### config.mk
export PLATFORM = asap7
export DESIGN_NAME = io_bus_responder
export DESIGN_NICKNAME = d
export VERILOG_FILES = /design/src/rtl/io_bus_responder.sv
export SDC_FILE = /design/constraint.sdc
export NUM_CORES = 1
export LEC_CHECK = 0
export ABC_AREA = 1
export ABC_CLOCK_PERIOD_IN_PS = 355
export BUFFER_PORTS_ARGS = -buffer_cell BUFx2_ASAP7_75t_R
export CELL_PAD_IN_SITES_DETAIL_PLACEMENT = 1
export CELL_PAD_IN_SITES_GLOBAL_PLACEMENT = 1
export CORE_UTILIZATION = 45
export CORNER = BC
export DETAILED_ROUTE_END_ITERATION = 10
export HOLD_SLACK_MARGIN = 3.0
export PLACE_DENSITY = 0.93
export SETUP_SLACK_MARGIN = 10.0
export SLEW_MARGIN = 20
export SYNTH_ARGS = -nofsm -noshare
export SYNTH_HDL_FRONTEND = slang
export SYNTH_SLANG_ARGS = --single-unit
### constraint.sdc
# times in ps, capacitances in fF
create_clock -name clk -period 355 [get_ports clk]
set_clock_uncertainty 20 [all_clocks]
set_input_delay 53.25 -clock clk [delete_from_list [all_inputs] [get_ports clk]]
set_output_delay 53.25 -clock clk [all_outputs]
set_load 2 [all_outputs]
### src/rtl/io_bus_responder.sv
// io_bus_responder: peripheral end of the CPU IO bus (LED, seven-segment, hex entry).
// Latency: register writes and entry/commit pulses are visible one cycle later; io_din is combinational.
// Backpressure: out_vld/out_ack toward the display; the CPU polls in_vld; a commit while in_vld is set is dropped and flagged in ovf.
//
// Ports:
//   clk, rstn            clock, synchronous active-low reset
//   io_addr/io_dout/io_we/io_rd/io_din   CPU IO bus (word aligned, io_addr[1:0] ignored)
//   digit_p/digit/del_p/ent_p            hex entry pulses from switches/buttons
//   out_ack                              display consumed seg_data
//   led_out, seg_data, out_vld           display-side registers
//   entry_buf, in_vld, ovf               live entry, committed-input flag, sticky drop flag
// Optional macro IOBUS_ERR_EN: adds sticky bus_err for unmapped accesses (bit 2 at 0x14).
module io_bus_responder #(
  parameter int ADDR_W = 8,
  parameter int LED_W  = 16,
  parameter int DIGITS = 8
) (
  input  logic                  clk,
  input  logic                  rstn,
  input  logic [ADDR_W-1:0]     io_addr,
  input  logic [31:0]           io_dout,
  input  logic                  io_we,
  input  logic                  io_rd,
  output logic [31:0]           io_din,
  input  logic                  digit_p,
  input  logic [3:0]            digit,
  input  logic                  del_p,
  input  logic                  ent_p,
  input  logic                  out_ack,
  output logic [LED_W-1:0]      led_out,
  output logic [31:0]           seg_data,
  output logic                  out_vld,
  output logic [4*DIGITS-1:0]   entry_buf,
  output logic                  in_vld,
  output logic                  ovf
`ifdef IOBUS_ERR_EN
  ,
  output logic                  bus_err
`endif
);

  localparam int EW     = 4 * DIGITS;
  localparam int WIDX_W = ADDR_W - 2;

  // Word indices of the register map.
  localparam logic [WIDX_W-1:0] W_LED  = WIDX_W'(0);  // 0x00
  localparam logic [WIDX_W-1:0] W_STAT = WIDX_W'(1);  // 0x04
  localparam logic [WIDX_W-1:0] W_SEG  = WIDX_W'(2);  // 0x08
  localparam logic [WIDX_W-1:0] W_INV  = WIDX_W'(3);  // 0x0C
  localparam logic [WIDX_W-1:0] W_IND  = WIDX_W'(4);  // 0x10
  localparam logic [WIDX_W-1:0] W_CTL  = WIDX_W'(5);  // 0x14

  logic [WIDX_W-1:0] widx;
  assign widx = io_addr[ADDR_W-1:2];

  logic [LED_W-1:0] led_q,     led_d;
  logic [31:0]      seg_q,     seg_d;
  logic             out_vld_q, out_vld_d;
  logic [EW-1:0]    entry_q,   entry_d;
  logic [31:0]      in_data_q, in_data_d;
  logic             in_vld_q,  in_vld_d;
  logic             ovf_q,     ovf_d;
  logic             rd_clr;

`ifdef IOBUS_ERR_EN
  logic berr_q, berr_d;
  logic unmapped;
  assign unmapped = (widx > W_CTL);
`endif

  // A read of in_data this cycle frees the slot, so a same-cycle commit is accepted.
  assign rd_clr = io_rd && (widx == W_IND);

  always_comb begin
    led_d     = led_q;
    seg_d     = seg_q;
    out_vld_d = out_vld_q;
    entry_d   = entry_q;
    in_data_d = in_data_q;
    in_vld_d  = in_vld_q;
    ovf_d     = ovf_q;
`ifdef IOBUS_ERR_EN
    berr_d    = berr_q;
`endif

    if (io_we && (widx == W_LED)) begin
      led_d = io_dout[LED_W-1:0];
    end

    // Ack clears first so that a same-cycle seg write leaves out_vld set.
    if (out_ack) begin
      out_vld_d = 1'b0;
    end
    if (io_we && (widx == W_SEG)) begin
      seg_d     = io_dout;
      out_vld_d = 1'b1;
    end

    if (io_we && (widx == W_CTL) && io_dout[1]) begin
      ovf_d = 1'b0;
    end

    if (rd_clr) begin
      in_vld_d = 1'b0;
    end

    // Only the highest-priority entry pulse acts: ent_p > del_p > digit_p.
    if (ent_p) begin
      if (!in_vld_q || rd_clr) begin
        in_data_d = 32'(entry_q);
        in_vld_d  = 1'b1;
        entry_d   = '0;
      end else begin
        ovf_d = 1'b1;
      end
    end else if (del_p) begin
      entry_d = entry_q >> 4;
    end else if (digit_p) begin
      entry_d = {entry_q[EW-5:0], digit};
    end

`ifdef IOBUS_ERR_EN
    if (io_we && (widx == W_CTL) && io_dout[2]) begin
      berr_d = 1'b0;
    end
    if ((io_we || io_rd) && unmapped) begin
      berr_d = 1'b1;
    end
`endif
  end

  always_ff @(posedge clk) begin
    if (!rstn) begin
      led_q     <= '0;
      seg_q     <= '0;
      out_vld_q <= 1'b0;
      entry_q   <= '0;
      in_data_q <= '0;
      in_vld_q  <= 1'b0;
      ovf_q     <= 1'b0;
`ifdef IOBUS_ERR_EN
      berr_q    <= 1'b0;
`endif
    end else begin
      led_q     <= led_d;
      seg_q     <= seg_d;
      out_vld_q <= out_vld_d;
      entry_q   <= entry_d;
      in_data_q <= in_data_d;
      in_vld_q  <= in_vld_d;
      ovf_q     <= ovf_d;
`ifdef IOBUS_ERR_EN
      berr_q    <= berr_d;
`endif
    end
  end

  always_comb begin
    io_din = '0;
    if (io_rd) begin
      case (widx)
        W_STAT:  io_din = {31'b0, ~out_vld_q};
        W_INV:   io_din = {31'b0, in_vld_q};
        W_IND:   io_din = in_data_q;
`ifdef IOBUS_ERR_EN
        W_CTL:   io_din = {29'b0, berr_q, ovf_q, in_vld_q};
`else
        W_CTL:   io_din = {30'b0, ovf_q, in_vld_q};
`endif
        default: io_din = '0;
      endcase
    end
  end

  assign led_out   = led_q;
  assign seg_data  = seg_q;
  assign out_vld   = out_vld_q;
  assign entry_buf = entry_q;
  assign in_vld    = in_vld_q;
  assign ovf       = ovf_q;
`ifdef IOBUS_ERR_EN
  assign bus_err   = berr_q;
`endif

endmodule

==> impl_results.md, run 1 <==
- Worst r2r src: in_vld
- Design Area, Final: 114 um2
- I/O Buffers: 164
- Top_reg_cell synth: DFFHQNx1
- First-pass GRT wire length: 3.76 mm
- Post-CTS sizing: 0
- Yosys Warn Count: 1
- Post-Syn Instances: 768
- Num CTS Buffers: 17
- Area growth, synth to finish: 23.9%
- # setup viols final: 0
- CP Max Fanout: 31
- Worst-Skew Late Latency: 62 ps
- Unrepaired setup endpoints after global routing: false
- Worst Setup Start Kind: primary input
- Critical path endpoint category: output port
- Most common library cells after synthesis: 142 x INVx1, 115 x DFFHQNx1, 84 x AOI21x1
- Starting Density: 46.0%
- Post CTS Setup Buffer Count: 0
- 1st-pass router iterations: 4
- Period utilisation layout: 74.3%
- Crit-path max cell delay: 26 ps
- Root buffer cell: BUFx4
- Outcome: finished, final reports clean
- Critical-path cell list: BUFx2 -> NOR2x1 -> NAND3x1 -> NOR2x1 -> BUFx3 -> AND2x2 -> BUFx2
- Required @ worst endpoint: 282 ps
- TritonCTS clock tree: built
- Max IR drop VDD: 4140 uV
- Placed Area: 104 um2
- Max Cap Viol: 0
- Hold WC Path Type: in -> reg
- Dpl ws: 86.7 ps
- Seq/Total Area, Yosys: 36.4%
- Slowest CP cell: AND2x2
- NumNets Final: 1009
- Vias in the first global route: 7179
- Simple-gate share of the synthesized area: 24.2%
- Fin. Hold Viols: 0
- Fraction of layout cells with a size suffix above 1: 38.5%
- Routed Antenna Nets: 0
- Most frequent cell after synthesis: INVx1
- Die Area: 266 um2
- Placer Congestion: 0.535
- F_max: 3790 MHz
- GRT overflow: 0
- Final worst slack: 91.1 ps
- DP HPWL: 1.49 mm
- RR Endpoint: in_data_q[6]
- Hold Startpoint: digit_p
- Row count: 52
- Gr usage total: 11.2%
- Post-Syn Nets: 820
- Via count: 7177
- Clock sinks: 115
- Hold path depth: 4
- Post-route DRC: 0
- H-tree depth: 4
- Number of synthesized register bits: 115
- Post-synthesis cell type count: 23
- Clk pin slew, worst setup/hold paths: 11 ps
- WL final: 2.42 mm
- ANT cells: 0
- # IOs: 167
- Worst Reg-to-Reg Cells: 5
- Post-Syn Area: 92.1 um2
- Compound-cell area share of the yosys netlist: 27.4%
- Detailed-route wire length per cell: 2.25 um
- R2R Setup Slk: 137 ps
- Synth area leaders: DFFHQNx1 36%, AOI21x1 11%, OAI21x1 8.2%, INVx1 6.7%, NAND2x1 6.0%
- Routed vias/inst: 6.68
- Asr flop ratio synth: 0%
- Floorplan core area: 200 um2
- Top-area cell type share of the netlist area: 36.4%
- Xor and xnor area share after synthesis: 0%
- Die Y: 16.3 um
- Clk buf depth: 2
- Fin. max-slew vios: 0
- Total leakage power: 72.9 nW
- Cell Pwr Density: 12300 nW/um2
- Final period demand of the worst path: 264 ps
- Slew @ Worst Pin: 245 ps
- Critical path class: in -> out
- Avg Inst Size Synth: 0.120 um2
- Largest net degree at the start of global routing: 73
- Hold Path End: entry_buf[28]
- Adder-cell share of the synthesized area: 0%
- Die X: 16.3 um
- CP Data Arrival Time: 191 ps
- Relative slew slack: 23.3%
- Initial DRC Count: 141
- Largest family of logic cells by synthesized area: compound AO/OA/AOI/OAI gates
- Cell taking the most area after synthesis: DFFHQNx1
- Setup tns final: 0 ps
layout by cell type, fill, tap and decap left out, types with 2 or more instances in the layout:
cell type,n
AND2x2,62
AO21x1,33
AOI21x1,84
BUFx10,16
BUFx2,217
BUFx24,4
BUFx3,12
BUFx6f,3
DFFHQNx1,115
INVx1,141
INVx3,4
INVx5,2
INVx6,3
NAND2x1,63
NAND3x1,33
NOR2x1,38
OA211x2,15
OA21x2,29
OAI21x1,65
OR4x1,21
logic make-up after synthesis:
kind of cell	Yosys count
compound gates	228
buf+inv	203
flops	115
simple gates	222
flip-flops by register name, summed over array words and instances (netlist names):
register   count
entry_buf     32
in_data_q     32
in_vld         1
led_out       16
out_vld        1
ovf            1
seg_data      32
final cells by class:
| type | count | area (um2) |
|---|---|---|
| inverter | 142 | 6.24 |
| clock buffer | 23 | 5.42 |
| fill | 1512 | 86.1 |
| multi-input combinational | 450 | 47.5 |
| tap | 104 | 3.03 |
| sequential | 115 | 33.5 |
| timing repair buffer | 231 | 17.2 |
| clock inverter | 9 | 1.09 |
critical path: cells and delay by family:
| kind | cells | cell delay (ps) |
|---|---|---|
| buffers and inverters | 3 | 54 |
| and+or+nand+nor | 4 | 71 |
what timing repair did:
item / CTS / global route
setup endpoints to repair: 0 / 0
hold buffers: 52 / 0
endpoints found under the hold margin: 51 / 0
power by group:
part	total, mW	internal (mW)	switching [mW]
Sequential	0.517	0.509	0.00832
Clock	0.704	0.456	0.248
Combinational	0.184	0.0712	0.113
routing by layer:
metal / GRT usage [%] / vias up / wire length [um]
M7: 0 / - / 0
M6: 0 / 0 / 0
M5: 2.88 / 0 / 79
M4: 5.05 / 87 / 266
M3: 23.7 / 400 / 1230
M2: 22.6 / 3876 / 846
M1: - / 2814 / -
worst max path at each step:
stage,end,start,depth (start not counted)
after floorplan,io_din[0],io_addr[7],5
after global placement,entry_buf[2],ent_p,6
after detailed placement,entry_buf[2],ent_p,6
after CTS,io_din[1],io_addr[2],7
after global routing,io_din[14],io_addr[4],8
final,io_din[6],io_addr[2],7
through the flow:
stage | total power [mW] | util (%) | cells | hold WS [ps]
after floorplan | 0.666 | - | 768 | 23.8
after global routing | 1.43 | 57.0 | 1074 | 3.58
final | 1.40 | 57.0 | 1074 | 4.78
after CTS | 1.41 | 57.0 | 1074 | 3.10
after global placement | 0.699 | 51.8 | 990 | 23.1
after detailed placement | 0.701 | 51.8 | 990 | 23.8
Power figures use the tool's default switching activity.
==> inputs of run 2 (changes only) <==
--- a/config.mk
+++ b/config.mk
@@ -5,16 +5,16 @@
 export SDC_FILE = /design/constraint.sdc
 export NUM_CORES = 1
 export LEC_CHECK = 0
-export ABC_AREA = 1
-export ABC_CLOCK_PERIOD_IN_PS = 355
+export ABC_AREA = 0
+export ABC_CLOCK_PERIOD_IN_PS = 230
 export BUFFER_PORTS_ARGS = -buffer_cell BUFx2_ASAP7_75t_R
 export CELL_PAD_IN_SITES_DETAIL_PLACEMENT = 1
 export CELL_PAD_IN_SITES_GLOBAL_PLACEMENT = 1
-export CORE_UTILIZATION = 45
+export CORE_UTILIZATION = 37
 export CORNER = BC
 export DETAILED_ROUTE_END_ITERATION = 10
 export HOLD_SLACK_MARGIN = 3.0
-export PLACE_DENSITY = 0.93
+export PLACE_DENSITY = 0.85
 export SETUP_SLACK_MARGIN = 10.0
 export SLEW_MARGIN = 20
 export SYNTH_ARGS = -nofsm -noshare
==> constraint.sdc (replaced) <==
# times in ps, capacitances in fF
create_clock -name clk -period 230 [get_ports clk]
set_clock_uncertainty 20 [all_clocks]
set_input_delay 34.5 -clock clk [delete_from_list [all_inputs] [get_ports clk]]
set_output_delay 34.5 -clock clk [all_outputs]
set_load 2 [all_outputs]
==> run 2 against run 1 <==
- the run now ends with setup timing unresolved
- routed wire length is 3.1% lower
- synthesized cell count shrank 18%
- largest power group unchanged
- global-route usage is 0.62 points lower
==> impl_results.md, run 2 <==
- Outcome: complete, but fails checks
- Failing checks: setup timing
- Avg Inst Size Synth: 0.122 um2
- Largest net degree at the start of global routing: 52
- H-tree depth: 4
- Fin. Hold Viols: 0
- Root buffer cell: BUFx4
- Unrepaired setup endpoints after global routing: true
- Synth area leaders: DFFHQNx1 44%, OA211x2 15%, NAND2x1 7.2%, INVx1 7.0%, NOR2x1 5.4%
- Clk pin slew, worst setup/hold paths: 10 ps
- Final hold slack: 6.19 ps
- Asr flop ratio synth: 0%
- F_max: 4150 MHz
- Initial DRC Count: 167
- Via count: 6866
- ANT cells: 0
- Floorplan core area: 201 um2
- Placer Congestion: 0.561
- Hold WC Path Type: in -> reg
- RR Endpoint: entry_buf[31]
- Worst Setup Start Kind: flop
- Final period demand of the worst path: 241 ps
- GRT overflow: 0
- Fin. max-slew vios: 0
- Worst Reg-to-Reg Cells: 6
- Seq/Total Area, Yosys: 43.9%
- Post-Syn Area: 76.4 um2
- Setup tns final: -29.9 ps
- # setup viols final: 8
- Yosys Warn Count: 1
- R2R Setup Slk: 38 ps
- Cell Pwr Density: 18700 nW/um2
- End point of the critical path: io_din[0]
- Number of synthesized register bits: 115
- Gr usage total: 10.6%
- Top-area cell type share of the netlist area: 43.9%
- CP startpoint: out_vld
- Routed Antenna Nets: 0
- Most frequent cell after synthesis: INVx1
- Routed vias/inst: 6.61
- # IOs: 167
- Total leakage power: 78.0 nW
- CP Max Fanout: 2
- I/O Buffers: 164
- Die Area: 268 um2
- Area growth, synth to finish: 44.0%
- Worst-Skew Late Latency: 61 ps
- Post-route DRC: 0
- Dpl ws: -2.49 ps
- Top_reg_cell synth: DFFHQNx1
- Detailed-route wire length per cell: 2.26 um
- Post-Syn Nets: 678
- Fraction of layout cells with a size suffix above 1: 55.9%
- DP HPWL: 1.37 mm
- Critical path endpoint category: output port
- Post-synthesis cell type count: 22
- 1st-pass router iterations: 4
- Vias in the first global route: 6731
- Row count: 52
- TritonCTS clock tree: built
- Final core occ: 54.8%
- Commonest cells after routing, fill and taps aside: 264 x BUFx2, 122 x INVx1, 115 x DFFHQNx1, 95 x OA211x2, 63 x NAND2x1
- Relative slew slack: 70.1%
- Slew @ Worst Pin: 95.6 ps
- CP Data Arrival Time: 186 ps
- Final worst slack: -10.7 ps
- Cell taking the most area after synthesis: DFFHQNx1
- Required @ worst endpoint: 176 ps
- Tot Pwr: 2.05 mW
- WL final: 2.34 mm
- Clock sinks: 115
- Max Cap Viol: 0
- First-pass GRT wire length: 3.56 mm
- Period utilisation layout: 105%
- Max IR drop VDD: 6200 uV
- Post-Syn Instances: 626
- Worst r2r src: in_vld
- Most common cell after layout, fill and taps aside: BUFx2
- Num CTS Buffers: 17
- Die Y: 16.4 um
- Die X: 16.4 um
- NumNets Final: 974
- Starting Density: 38.0%
- Most common library cells after synthesis: 122 x INVx1, 115 x DFFHQNx1, 95 x OA211x2
- Clk buf depth: 2
- Critical path class: reg -> out
## run 2: cell types whose count changed in the layout (fill, tap and decap cells not counted), moves of 35 or more
cell and change:
OA211x2 +80, AOI21x1 -84, OAI21x1 -64, BUFx3 +35
AND2x2 -51, BUFx2 +47
## run 2: worst min-delay path by stage
stage / cells past startpoint / startpoint / to
after floorplan: 2 / out_ack / out_vld
after global placement: 2 / out_vld / out_vld
final: 4 / ent_p / ovf
after CTS: 4 / ent_p / ovf
after global routing: 4 / ent_p / ovf
after detailed placement: 2 / out_vld / out_vld
## run 2: timing repair
item,in CTS,in global routing
pin swaps,2,2
endpoints found under the setup margin,31,32
hold buffers,132,0
hold endpoints to repair,62,0
gates cloned,2,1
setup buffers,4,4
resized for setup,43,50
## run 2: layer usage
metal	global-route usage, %	up-vias	wire [um]
M7	0	-	0
M6	0	0	0
M5	2.64	0	75
M4	5.96	87	274
M3	22.6	429	1220
M2	20.2	3687	777
M1	-	2663	-
## run 2: layout make-up
cell class                      count  area, um2
Sequential cell                   115       33.5
Fill cell                        1471       90.9
Tap cell                          104       3.03
Clock inverter                      4      0.292
Clock buffer                       28       5.63
Multi-Input combinational cell    339       35.4
Inverter                          122       5.34
Timing Repair Buffer              327       26.8
## run 2: where the power goes
part,switching (mW),internal (mW),total (mW)
sequential,0.0220,0.787,0.809
combinational,0.102,0.121,0.223
clock,0.335,0.687,1.02
## run 2: per-stage QoR
step           cell area [um2]  std cells
2_1_floorplan             76.4        626
3_3_place_gp              89.7        864
3_5_place_dp              89.7        864
4_1_cts                    107       1034
5_1_grt                    110       1039
6_report                   110       1039
## run 2: kinds of logic after synthesis
family / count (synthesis) / share of synthesized area [%]
simple gates: 190 / 22.1
buf+inv: 172 / 12.2
compound gates: 148 / 21.6
flops: 115 / 43.9
xor+xnor: 1 / 0.210
## run 2: critical path, cell delays in order (launching register included)
cell      delay [ps]
DFFHQNx1          40
INVx1             11
OR4x1             24
OA211x2           29
NOR2x1             8
BUFx3             14
